`config.mk`:
```
export PLATFORM = ihp-sg13g2
export DESIGN_NAME = regfile_commit_queue
export DESIGN_NICKNAME = d
export VERILOG_FILES = /design/src/rtl/regfile_commit_queue.sv
export SDC_FILE = /design/constraint.sdc
export NUM_CORES = 1
export LEC_CHECK = 0
export ABC_CLOCK_PERIOD_IN_PS = 5500
export BUFFER_PORTS_ARGS = -buffer_cell sg13g2_buf_2
export CAP_MARGIN = 0
export CELL_PAD_IN_SITES_DETAIL_PLACEMENT = 1
export CELL_PAD_IN_SITES_GLOBAL_PLACEMENT = 2
export CORE_MARGIN = 22
export CORE_UTILIZATION = 48
export CTS_CLUSTER_SIZE = 7
export DETAILED_ROUTE_END_ITERATION = 16
export PLACE_DENSITY_LB_ADDON = 0.15
export SETUP_SLACK_MARGIN = 0.5
export SYNTH_ARGS = -nofsm -noshare
export SYNTH_HDL_FRONTEND = slang
export SYNTH_SLANG_ARGS = --single-unit
```
`constraint.sdc`:
```
create_clock -name clk -period 5.5 [get_ports clk]
set_input_delay 0 -clock clk [delete_from_list [all_inputs] [get_ports clk]]
set_output_delay 0 -clock clk [all_outputs]
set_load 0.005 [all_outputs]
```
`src/rtl/regfile_commit_queue.sv`:
```
// Commit queue between the ROB and the register-file write port.
// Buffers committed {regidx, alias, data} results and writes at most one per cycle.
// Queued entries are committed state: rollback stalls the drain but never flushes it.
module regfile_commit_queue #(
   parameter int unsigned DEPTH  = 4,
   parameter int unsigned DATA_W = 32,
   parameter int unsigned REG_W  = 5,
   parameter int unsigned ROB_W  = 4
) (
   input  logic                     clk,
   input  logic                     rst,
   input  logic                     rdy,
   input  logic                     rollback_signal,
   input  logic                     commit_valid,
   input  logic [REG_W-1:0]         commit_regidx,
   input  logic [ROB_W-1:0]         commit_alias,
   input  logic [DATA_W-1:0]        commit_data,
   output logic                     commit_ready,
   output logic                     rob_has_res,
   output logic [REG_W-1:0]         regidx_from_rob,
   output logic [ROB_W-1:0]         regalias_from_rob,
   output logic [DATA_W-1:0]        result_from_rob,
   input  logic [REG_W-1:0]         query_reg,
   output logic                     query_pending,
   output logic [$clog2(DEPTH):0]   occupancy
);

   localparam int unsigned PTR_W = (DEPTH > 1) ? $clog2(DEPTH) : 1;
   localparam int unsigned CNT_W = $clog2(DEPTH) + 1;

   logic [REG_W-1:0]  regidx_q [DEPTH];
   logic [REG_W-1:0]  regidx_d [DEPTH];
   logic [ROB_W-1:0]  alias_q  [DEPTH];
   logic [ROB_W-1:0]  alias_d  [DEPTH];
   logic [DATA_W-1:0] data_q   [DEPTH];
   logic [DATA_W-1:0] data_d   [DEPTH];
   logic [DEPTH-1:0]  valid_q;
   logic [DEPTH-1:0]  valid_d;
   logic [PTR_W-1:0]  wr_ptr_q;
   logic [PTR_W-1:0]  wr_ptr_d;
   logic [PTR_W-1:0]  rd_ptr_q;
   logic [PTR_W-1:0]  rd_ptr_d;
   logic [CNT_W-1:0]  count_q;
   logic [CNT_W-1:0]  count_d;

   logic push;
   logic pop;
   logic empty;

   // Handshake, write strobe and push/pop qualification
   always_comb begin
      empty        = (count_q == '0);
      commit_ready = (count_q < CNT_W'(DEPTH));
      rob_has_res  = !empty && rdy && !rollback_signal;
      // Register 0 offers complete the handshake but are dropped
      push         = rdy && commit_valid && commit_ready && (commit_regidx != '0);
      pop          = rob_has_res;
      occupancy    = count_q;
   end

   // Head entry drives the write port, zeroed when empty
   always_comb begin
      regidx_from_rob   = '0;
      regalias_from_rob = '0;
      result_from_rob   = '0;
      if (!empty) begin
         regidx_from_rob   = regidx_q[rd_ptr_q];
         regalias_from_rob = alias_q[rd_ptr_q];
         result_from_rob   = data_q[rd_ptr_q];
      end
   end

   // Scoreboard probe: any live entry targeting query_reg
   always_comb begin
      query_pending = 1'b0;
      for (int unsigned i = 0; i < DEPTH; i++) begin
         if (valid_q[i] && (regidx_q[i] == query_reg) && (query_reg != '0)) begin
            query_pending = 1'b1;
         end
      end
   end

   // Next-state for storage, pointers and count
   always_comb begin
      regidx_d = regidx_q;
      alias_d  = alias_q;
      data_d   = data_q;
      valid_d  = valid_q;
      wr_ptr_d = wr_ptr_q;
      rd_ptr_d = rd_ptr_q;
      count_d  = count_q;
      if (push) begin
         regidx_d[wr_ptr_q] = commit_regidx;
         alias_d[wr_ptr_q]  = commit_alias;
         data_d[wr_ptr_q]   = commit_data;
         valid_d[wr_ptr_q]  = 1'b1;
         wr_ptr_d           = wr_ptr_q + PTR_W'(1);
      end
      // Push never targets the head slot while popping: full blocks push, empty blocks pop
      if (pop) begin
         valid_d[rd_ptr_q] = 1'b0;
         rd_ptr_d          = rd_ptr_q + PTR_W'(1);
      end
      count_d = count_q + CNT_W'(push) - CNT_W'(pop);
   end

   // State registers with asynchronous clear
   always_ff @(posedge clk or posedge rst) begin
      if (rst) begin
         for (int unsigned i = 0; i < DEPTH; i++) begin
            regidx_q[i] <= '0;
            alias_q[i]  <= '0;
            data_q[i]   <= '0;
         end
         valid_q  <= '0;
         wr_ptr_q <= '0;
         rd_ptr_q <= '0;
         count_q  <= '0;
      end else begin
         regidx_q <= regidx_d;
         alias_q  <= alias_d;
         data_q   <= data_d;
         valid_q  <= valid_d;
         wr_ptr_q <= wr_ptr_d;
         rd_ptr_q <= rd_ptr_d;
         count_q  <= count_d;
      end
   end

endmodule

```
; ---- Word-level counts from Yosys, hierarchy flattened
; Index checks and enable logic that the tools add are counted.
[word_totals]
output_inout_bits = 47
reg_bits = 175
[classes]
add_sub_neg = 4
bitwise_logic = 5
n_reduce_logical = 21
n_eq_ne = 4
mux = 31
magnitude_cmp = 8
[ops]
columns = cell, count
row1 = 128-bit bitwise mux, 1
row2 = 32-bit two-way mux, 4
row3 = 32-bit binary-select mux with 2-bit select, 1
row4 = 32-bit demux with 2-bit select, 1
row5 = 4-bit two-way mux, 6
row6 = 20-bit bitwise mux, 1
row7 = 5-bit equality test, 4
row8 = 5-bit two-way mux, 4
row9 = 16-bit bitwise mux, 1
row10 = 1-bit logical AND, 16
row11 = 5-bit binary-select mux with 2-bit select, 1
row12 = 5-bit demux with 2-bit select, 1
row13 = 5-bit nonzero test, 2
row14 = 4-bit binary-select mux with 2-bit select, 1
row15 = 4-bit demux with 2-bit select, 1
row16 = 3-bit greater-or-equal comparator (second input constant), 2
row17 = 2-bit by 3-bit less-than comparator with 1-bit output (second input constant), 2
row18 = 1-bit two-way mux, 6
row19 = 2-bit NOT with 3-bit output, 2
row20 = 2-bit by 1-bit adder with 2-bit output (second input constant), 2
row21 = 4-bit bitwise AND, 1
row22 = 1-bit demux with 2-bit select, 2
row23 = 2-bit by 1-bit greater-or-equal comparator with 1-bit output (second input constant), 2
row24 = 4-bit NOT, 1
row25 = 7 further kinds, 8

; ---- Longest topological paths before layout
; Gate-level depths: netlist of run 1.
[logic_depth]
word_depth = 8
depth_mapped = 7

; ---- Worst setup path before layout of run 1
; OpenSTA, ideal clock, no wires.
[synth_path]
path_type = register -> register
start = register count_q[2], in the netlist occupancy[2]
end = register regidx_q[10] in the netlist's numbering
arrival_time_ps = 931
path_slack_ps = 4450
path_buffers = 3
path_stages_with_launch = 8
required_time_ps = 5382
synth_period_minus_slack_ps = 1050
cell_sequence = dfrbpq_1 nand3b_1 a21oi_2 buf_8 nand3b_1 buf_8 buf_16 mux2_1
[synth_via]
elab_chain_len = 3
[synth_rtl]
columns = element, line
row1 = from (decl), 43  ; logic [CNT_W-1:0] count_q;
row2 = from (signal assigned), 126  ; count_q <= count_d;
row3 = 3-bit less-than comparator, 53  ; commit_ready = (count_q < CNT_W'(DEPTH));
row4 = 1-bit logical AND (2 in a row), 56  ; push = rdy && commit_valid && commit_ready && (commit_regidx != '0);
row5 = to (signal assigned), 120  ; regidx_q <= regidx_d;
row6 = to (decl), 31  ; logic [REG_W-1:0] regidx_q [DEPTH];
; Every way passes these cells.
; A chain may end at the register's enable or synchronous reset.

; ---- Final worst setup path of run 1
[layout_path]
start = register count_q[2], in the netlist occupancy[2]
end = register data_q[7] in the netlist's numbering
[layout_via]
elab_chain_len = 3
[layout_rtl]
columns = element, line
row1 = 3-bit less-than comparator, 53
row2 = 1-bit logical AND (2 in a row), 56
row3 = to (signal assigned), 122  ; data_q <= data_d;
row4 = to (decl), 35  ; logic [DATA_W-1:0] data_q [DEPTH];
; Every way passes these cells.

==> results.json, run 1 <==
{
  "worstPathRequired_ns": 5.75,
  "path_class": "flop to flop",
  "synthesis.nets": 590,
  "violations": "max-fanout violations",
  "route.metal4.wl_um": 132,
  "rows": 46,
  "cts_tree": "done",
  "num_antenna_cells": 0,
  "yosysSeqAreaShare_pct": 56.8,
  "grt_start_max_net_pins": 17,
  "cp.arrival_ns": 2.59,
  "min_path_type": "input port to flop",
  "cts_hold_buf": 46,
  "nFillCells": 1668,
  "synth_top_area_cell": "dfrbpq_1",
  "synthesis.area_um2": 15100,
  "drt_iter0_markers": 169,
  "clkTransAtPathRegs_ns": 0.03,
  "p_leak_nw": 896,
  "reg2regPathDepth": 8,
  "cp-start-kind": "flop",
  "io_pins": 98,
  "htree_levels": 5,
  "yosys-top-cells-area": "dfrbpq_1, mux2_1, mux4_1, and2_1, xor2_1",
  "vias": 5047,
  "firstDrtPassIters": 4,
  "clock_latency_ns": 0.37,
  "ys_ff_latch": 175,
  "vias_per_cell": 6.55,
  "maxSlewViolCount": 0,
  "core_region_area_um2": 30800,
  "setup_viol_count_final": 0,
  "status": "complete, but fails checks",
  "skew_ns": 0.00304,
  "power_density_nw_per_um2": 315,
  "grt_usage_pct": 7.79,
  "holdPathStages": 5,
  "dp_hpwl_um": 20500,
  "postCtsSetupRepairBufs": 0,
  "cts_buffers": 49,
  "grt_pass1_vias": 5876,
  "fin_crit_sh_pct": 42.5,
  "synth.top_cell.area_share_pct": 56.8,
  "rsz0062_at_grt": "no",
  "ir_drop_mv": 2.16,
  "nets": 809,
  "power.total_mw": 5.69,
  "initial_core_util_pct": 49.0,
  "hold_viol": 0,
  "max_freq_mhz": 428,
  "port-buffer-count": 97,
  "endpoint_kind": "flop",
  "tightest_slew_ns": 0.420,
  "setup_ws_ns": 3.16,
  "drv_fanout": 1,
  "wl_per_cell_um": 36.2,
  "cts_buffer_depth": 3,
  "yosysWarnings": 1,
  "r2r-start": "occupancy[2]",
  "drv_cap": 0,
  "tap_cells": 0,
  "finalWirelength_um": 27900,
  "holdCritStartpoint": "rdy",
  "grt_antenna_before_repair": 0,
  "layout-drive-gt1-share_pct": 19.7,
  "reg2reg_to": "data_q[7]",
  "die_w_um": 221,
  "hold_end": "occupancy[2]",
  "relSlewSlack_pct": 83.2,
  "yosysUniqueCellTypes": 27,
  "metal2_length_um": 15200,
  "area_growth_pct": 19.6,
  "root_buffer": "buf_8",
  "post_cts_resized": 0,
  "fp.dieArea_um2": 49000,
  "worstPathMaxFanout": 8,
  "syn_inst": 539,
  "place_congestion": 0.496,
  "cts.sinks": 175,
  "grt_overflow": 0,
  "drtAntennaViolNets": 0,
  "r2r_slack_ns": 3.16,
  "grt_pass1_wl_um": 43400,
  "pre_cts_ws_ns": 3.52,
  "tns_ns": 0,
  "dr_wl_metal3_um": 12600,
  "drc": 0,
  "fin_crit_ns": 2.34,
  "syn_avg_cell_area_um2": 28.0,
  "dieHeight_um": 221
}
## how the worst max path moves through the flow
stage | startpoint | to | slack, ns | depth (start not counted)
floorplan | rst | alias_q[0] | 2.32 | 1
global placement | occupancy[2] | data_q[12] | 3.57 | 7
detailed placement | occupancy[2] | data_q[7] | 3.52 | 7
CTS | occupancy[2] | data_q[7] | 3.17 | 8
global route | occupancy[2] | data_q[8] | 3.01 | 8
finish | occupancy[2] | data_q[7] | 3.16 | 8
## registers in the layout, indices dropped and copies added (netlist names)
register	flops
valid_q	4
wr_ptr_q	2
regidx_q	20
rd_ptr_q	2
occupancy	3
data_q	128
alias_q	16
## Yosys cell counts
library cell and instances:
a21oi_1 1, mux2_2 3, xor2_1 22, buf_4 7, and3_1 1, buf_2 7
nand2_1 3, mux4_1 41, nand2b_1 2, buf_1 15, buf_8 7, a22oi_1 7
nor2b_1 3, dfrbpq_1 175, xnor2_1 3, nor4_1 5, nand3_1 3, nand3b_1 4
and2_1 43, mux2_1 162, nor4_2 1, inv_1 9, buf_16 7, o21ai_1 1
a21oi_2 1, nor2_1 5, or3_2 1
## routing by layer
layer	track usage (%)	up-vias	share of wire, %
Metal4	0	0	0.47
Metal5	0	-	0
Metal1	-	2585	-
Metal3	12.6	27	45
Metal2	19.3	2435	54
## area by class of cell
class | count | area, um2 | share of cell area, %
sequential | 175 | 8570 | 47.5
multi-input combinational | 312 | 5710 | 31.6
timing repair buffer | 211 | 2120 | 11.8
clock buffer | 49 | 1500 | 8.34
clock inverter | 15 | 81.6 | 0.453
inverter | 9 | 49.0 | 0.272
## where the power goes
part / internal (mW) / switching (mW)
sequential: 2.58 / 0.253
combinational: 1.02 / 0.550
clock: 0.871 / 0.414
total: 4.47 / 1.22
## stage by stage
stage / std cells / area, um2 / hold slack [ns] / utilization [%]
2_1_floorplan: 539 / 15100 / 0.129 / -
3_3_place_gp: 661 / 15700 / 0.217 / 51.0
3_5_place_dp: 661 / 15700 / 0.221 / 51.0
4_1_cts: 771 / 18000 / 0.0336 / 58.6
5_1_grt: 771 / 18000 / 0.0821 / 58.6
6_report: 771 / 18000 / 0.0562 / 58.6
## kinds of logic (layout without fill, tap and decap cells)
| family | after synthesis | in the layout | synth area share [%] |
|---|---|---|---|
| AO/OA/AOI/OAI | 10 | 10 | 0.720 |
| XOR/XNOR | 25 | 25 | 2.41 |
| buffers and inverters | 52 | 284 | 5.34 |
| flip-flops | 175 | 175 | 56.8 |
| multiplexers | 206 | 206 | 30.2 |
| AND/OR/NAND/NOR | 71 | 71 | 4.47 |
## critical path, cell delays in order, from the launching register on
cell	delay, ns
dfrbpq_1	0.20
nand3b_1	0.11
dlygate4sd3_1	0.41
a21oi_2	0.13
nand3_1	0.34
buf_1	0.30
buf_1	0.25
buf_1	0.27
mux2_1	0.19
## layout by cell type, fill, tap and decap left out, types with 7 or more instances in the layout
cell | synthesis | routed
dfrbpq_1 | 175 | 175
mux2_1 | 162 | 162
buf_2 | 7 | 97
buf_1 | 15 | 68
dlygate4sd3_1 | 0 | 46
and2_1 | 43 | 43
mux4_1 | 41 | 41
buf_8 | 7 | 33
inv_1 | 9 | 24
xor2_1 | 22 | 22
buf_16 | 7 | 16
a22oi_1 | 7 | 7
Power figures use the tool's default switching activity.
==> run 2, diff against run 1 <==
- ABC_CLOCK_PERIOD_IN_PS: 5500 -> 2000
- CORE_UTILIZATION: 48 -> 40
- clock period: 5.5 -> 2 ns (I/O delays scaled with it)
==> run 2 against run 1 <==
Clock skew increased by 0.00054 ns. Cell area increased by 0.92%. Flip-flop and latch count unchanged. Clock power increased to 2.8 times the previous value. Critical path depth decreased by 4. Wire length increased by 4.5%. The run still ends with max-fanout violations unresolved. Setup slack got worse by 2.6 ns. Die area increased by 16%.
==> results.json, run 2 (same netlist as run 1, synthesis figures left out) <==
{
  "routed.top_layer": "Metal4",
  "skew_ns": 0.00357,
  "cp_common_cell": "buf_2",
  "drt_iter0_markers": 118,
  "status": "complete, but fails checks",
  "tightest_slew_ns": 0.308,
  "worstPathRequired_ns": 2.00,
  "clock_latency_ns": 0.37,
  "layout.cells.most_common_list": "dfrbpq_1, mux2_1, buf_2",
  "rsz0062_at_grt": "no",
  "dpl_cell_area_um2": 15800,
  "area_growth_pct": 20.7,
  "largest_reg_flops": 128,
  "path_cells": "buf_2 -> mux4_1 -> and2_1 -> buf_2",
  "largestRegisters": "data_q: 128 flops, regidx_q: 20 flops, alias_q: 16 flops",
  "tap_cells": 0,
  "final_common_cell": "dfrbpq_1",
  "initial_core_util_pct": 40.4,
  "worstPathMaxFanout": 8,
  "grt_pass1_vias": 5989,
  "cts.sinks": 175,
  "multi_input_area_um2": 5710,
  "io_pins": 98,
  "cp-start-kind": "flop",
  "layout-drive-gt1-share_pct": 23.4,
  "grt_overflow": 0,
  "power_density_nw_per_um2": 866,
  "port-buffer-count": 97,
  "drv_fanout": 1,
  "min_path_type": "input port to flop",
  "cts_buffer_depth": 3,
  "die_w_um": 238,
  "path_class": "flop to output pin",
  "fin_crit_ns": 1.40,
  "setup_viol_count_final": 0,
  "htree_levels": 5,
  "endpoint_kind": "output pin",
  "num_antenna_cells": 0,
  "wl_per_cell_um": 37.3,
  "clkTransAtPathRegs_ns": 0.03,
  "dr_wl_metal3_um": 13600,
  "nFillCells": 2194,
  "cts_buffers": 49,
  "final_area_um2": 18200,
  "route.metal4.wl_um": 40,
  "top_register": "data_q",
  "maxSlewViolCount": 0,
  "nets": 820,
  "cts_tree": "done",
  "metal2_length_um": 15600,
  "drtAntennaViolNets": 0,
  "fin_crit_sh_pct": 69.9,
  "max_stage_delay_ns": 0.30,
  "grt_pass1_wl_um": 44900,
  "final_cells": 782,
  "path_buf_inv": 2,
  "firstDrtPassIters": 4,
  "grt_usage_pct": 6.88,
  "max_freq_mhz": 715,
  "vias": 5083,
  "relSlewSlack_pct": 87.7,
  "cp.arrival_ns": 1.40,
  "dieHeight_um": 238,
  "drc": 0,
  "ir_drop_mv": 7.82,
  "root_buffer": "buf_8",
  "place_congestion": 0.519,
  "critPathSlowestCell": "mux4_1",
  "dp_hpwl_um": 22000,
  "hold_viol": 0,
  "drv_cap": 0,
  "finalWirelength_um": 29200,
  "vias_per_cell": 6.50,
  "grt_start_max_net_pins": 17,
  "fp.dieArea_um2": 56700,
  "rows": 51,
  "p_leak_nw": 1300,
  "regArea_um2": 8580,
  "dpl.cell_count": 672,
  "core_region_area_um2": 37400,
  "violations": "max-fanout violations",
  "crit_family": "buffers and inverters",
  "grt_antenna_before_repair": 0,
  "tns_ns": 0
}
-- run 2: changes by cell type in the layout (fill, tap and decap cells not counted) --
cell / before / now
buf_1: 68 / 53
dfrbpq_1: 175 / 173
buf_4: 0 / 8
buf_2: 97 / 117
dlygate4sd3_1: 46 / 44
inv_1: 24 / 23
inv_4: 0 / 1
dfrbpq_2: 0 / 2
-- run 2: path summary, 6_finish.rpt --
path                              start                 end  slack (ns)  depth (start not counted)
min                                 rdy         wr_ptr_q[0]        0.02                          5
min reg2reg                  data_q[61]          data_q[61]        0.32                          1
max reg2reg                occupancy[2]          data_q[95]        0.63                          6
min in group asynchronous           rst          data_q[54]        0.25                          3
max in group asynchronous           rst         regidx_q[4]        0.97                          6
max                         rd_ptr_q[1]  result_from_rob[7]        0.60                          4
-- run 2: through the flow --
stage / util (%) / setup slack (ns) / hold slack, ns / power [mW]
floorplan: - / 0.950 / 0.129 / 10.8
global placement: 42.3 / 0.474 / 0.215 / 12.2
detailed placement: 42.3 / 0.387 / 0.219 / 12.3
CTS: 48.6 / 0.501 / 0.0426 / 15.9
global route: 48.7 / 0.500 / 0.0141 / 16.5
finish: 48.7 / 0.602 / 0.0219 / 15.8
-- run 2: timing repair --
action                                 4_1_cts  5_1_grt
endpoints found under the hold margin      168        1
setup buffers                                2        0
pin swaps                                    1        0
gates resized for setup                      9       10
hold buffers                                43        1
setup endpoints to repair                   85       67
-- run 2: cell type report --
| cell class | instances | share of cell area, % |
|---|---|---|
| Clock buffer | 49 | 8.26 |
| Inverter | 9 | 0.299 |
| Sequential cell | 175 | 47.1 |
| Clock inverter | 15 | 0.448 |
| Multi-Input combinational cell | 312 | 31.4 |
| Timing Repair Buffer | 222 | 12.5 |
-- run 2: where the power goes --
part | internal [mW] | total, mW | switching, mW
Clock | 2.40 | 3.56 | 1.17
Combinational | 2.85 | 4.38 | 1.54
Sequential | 7.10 | 7.82 | 0.713
Total | 12.3 | 15.8 | 3.42
-- run 2: per-layer routing --
layer	global-route usage, %	up-vias
Metal5	0	-
Metal4	0	0
Metal3	11.4	11
Metal2	16.6	2459
Metal1	-	2613
-- run 2: worst register-to-register path, stage by stage, from the launching register on --
cell,delay (ns)
dfrbpq_1,0.21
nand3b_1,0.13
a21oi_2,0.10
nand3b_1,0.28
buf_4,0.19
buf_1,0.16
mux2_1,0.17
==> run 3, diff against run 2 <==
- ABC_AREA: not set -> 1
- ABC_CLOCK_PERIOD_IN_PS: 2000 -> 1400
- clock period: 2 -> 1.4 ns (I/O delays scaled with it)
==> run 3 against run 2 <==
The flow still finishes with violations (max-fanout violations). Wire length increased by 31%. Sequential share of layout area decreased by 8.7 points. Hold slack improved by 0.066 ns. Synthesized cell count increased by 56%. Global-route usage increased by 1.9 points. Cell area increased by 23%. Sequential power increased by 41%. First-iteration DRC count increased to 2.8 times the previous value. Critical path type unchanged.
==> results.json, run 3 <==
{
  "status": "complete, but fails checks",
  "violations": "max-fanout violations",
  "syn_avg_cell_area_um2": 17.5,
  "fin_crit_sh_pct": 90.8,
  "core_region_area_um2": 36200,
  "worstPathRequired_ns": 1.40,
  "die_w_um": 236,
  "vias_per_cell": 6.21,
  "maxSlewViolCount": 0,
  "finalWirelength_um": 38400,
  "drv_fanout": 1,
  "synth_top_area_cell": "dfrbpq_1",
  "p_leak_nw": 988,
  "yosysMostFrequentCell": "nand2_1",
  "worstPathMaxFanout": 6,
  "skew_ns": 0.00591,
  "root_buffer": "buf_8",
  "area_growth_pct": 52.3,
  "drtAntennaViolNets": 0,
  "synthesis.area_um2": 14700,
  "nFillCells": 2136,
  "cts_tree": "done",
  "grt_antenna_before_repair": 0,
  "synth.top_cell.area_share_pct": 58.3,
  "grt_start_max_net_pins": 17,
  "cp.arrival_ns": 1.27,
  "multi_input_area_um2": 5050,
  "relSlewSlack_pct": 89.4,
  "drt_iter0_markers": 327,
  "path_class": "flop to output pin",
  "min_path_type": "input port to flop",
  "io_pins": 98,
  "cts.sinks": 175,
  "firstDrtPassIters": 6,
  "final_common_cell": "o21ai_1",
  "final_util_pct": 61.9,
  "synthesis.nets": 891,
  "metal2_length_um": 22000,
  "yosysWarnings": 1,
  "fp.dieArea_um2": 55600,
  "yosysUniqueCellTypes": 22,
  "yosysSeqAreaShare_pct": 58.3,
  "port-buffer-count": 97,
  "grt_usage_pct": 8.78,
  "drc": 0,
  "ys_ff_latch": 175,
  "largestRegisters": "data_q: 128 flops, regidx_q: 20 flops, alias_q: 16 flops",
  "dieHeight_um": 236,
  "initial_core_util_pct": 40.6,
  "ir_drop_mv": 7.76,
  "tns_ns": 0,
  "hold_viol": 0,
  "regArea_um2": 8600,
  "rsz0062_at_grt": "yes",
  "htree_levels": 5,
  "yosys_most_used_dff": "dfrbpq_1",
  "grt_pass1_vias": 7888,
  "place_congestion": 0.511,
  "ys_top_cells_by_count": "nand2_1, dfrbpq_1, o21ai_1",
  "wl_per_cell_um": 32.2,
  "route.metal4.wl_um": 556,
  "dp_hpwl_um": 25000,
  "grt_overflow": 0,
  "dr_wl_metal3_um": 15800,
  "tap_cells": 0,
  "largest_reg_flops": 128,
  "cts_buffer_depth": 3,
  "rows": 50,
  "vias": 7402,
  "layout.cells.most_common_list": "o21ai_1, dfrbpq_1, nand2_1",
  "drv_cap": 0,
  "max_freq_mhz": 787,
  "grt_pass1_wl_um": 56500,
  "yosys-top-cells-area": "dfrbpq_1, o21ai_1, nand2_1, a22oi_1, buf_8",
  "syn_inst": 840,
  "setup_viol_count_final": 0,
  "power_density_nw_per_um2": 1050,
  "clkTransAtPathRegs_ns": 0.03,
  "endpoint_kind": "output pin",
  "num_antenna_cells": 0,
  "tightest_slew_ns": 0.266,
  "fin_crit_ns": 1.27,
  "cts_buffers": 49,
  "top_register": "data_q",
  "cp-start-kind": "flop",
  "layout-drive-gt1-share_pct": 32.3,
  "clock_latency_ns": 0.38,
  "nets": 1229
}
-- run 3: worst paths after layout --
check,startpoint,endpoint,slack [ns],cells past startpoint
worst max-delay path,rd_ptr_q[1],result_from_rob[28],0.13,7
worst min-delay path,commit_valid,wr_ptr_q[0],0.09,7
worst max register to register,occupancy[2],data_q[3],0.14,10
worst min register to register,data_q[66],data_q[66],0.29,2
max in group asynchronous,rst,regidx_q[1],0.59,5
min in group asynchronous,rst,regidx_q[14],0.39,4
-- run 3: cell type report --
cell class / instances / share of cell area, %
clock buffers: 49 / 6.71
clock inverters: 15 / 0.364
inverters: 67 / 1.79
multi-input cells: 535 / 22.5
flip-flops and latches: 175 / 38.4
repair buffers: 350 / 30.2
-- run 3: per-stage QoR --
step                      setup WS (ns)  power, mW  hold slack (ns)  instances  instance area [um2]
after floorplan                   0.467       13.5            0.129        840                14700
after global placement            0.197       15.6            0.230       1000                15700
after detailed placement          0.148       15.9            0.238       1000                15700
after CTS                         0.144       22.8          0.00764       1165                21300
after global routing             0.0456       24.7           0.0989       1191                22400
final                             0.129       23.6           0.0875       1191                22400
-- run 3: power by group --
group	switching, mW	internal, mW	total, mW
registers	0.983	10.0	11.0
logic	3.44	4.02	7.46
clock network	1.72	3.42	5.14
total	6.14	17.5	23.6
-- run 3: what timing repair did --
action	CTS	global route
setup buffers	57	26
gates resized for setup	323	86
hold buffers	44	0
endpoints found under the hold margin	170	0
pin swaps	50	57
setup endpoints to repair	215	217
-- run 3: logic make-up (layout without fill, tap and decap cells) --
kind of cell	after synthesis	in the layout	synth area share, %
AOI/OAI and AO/OA	300	300	19.6
and+or+nand+nor	220	220	11.4
DFF	175	175	58.3
buffers and inverters	130	481	9.25
xor gates and xnor gates	15	15	1.48
-- run 3: metal layers --
layer / GRT usage [%] / share of wire [%] / vias to the layer above
Metal4: 0.0717 / 1.4 / 2
Metal1: - / - / 3714
Metal5: 0 / 0.013 / -
Metal3: 13.3 / 41 / 87
Metal2: 22.8 / 57 / 3599
-- run 3: critical path, stage by stage (launching register included) --
cell and delay (ns):
dfrbpq_2 0.21, inv_2 0.05, nor2_2 0.12, buf_8 0.13, buf_2 0.09, a22oi_1 0.08, a21oi_2 0.11, buf_2 0.10
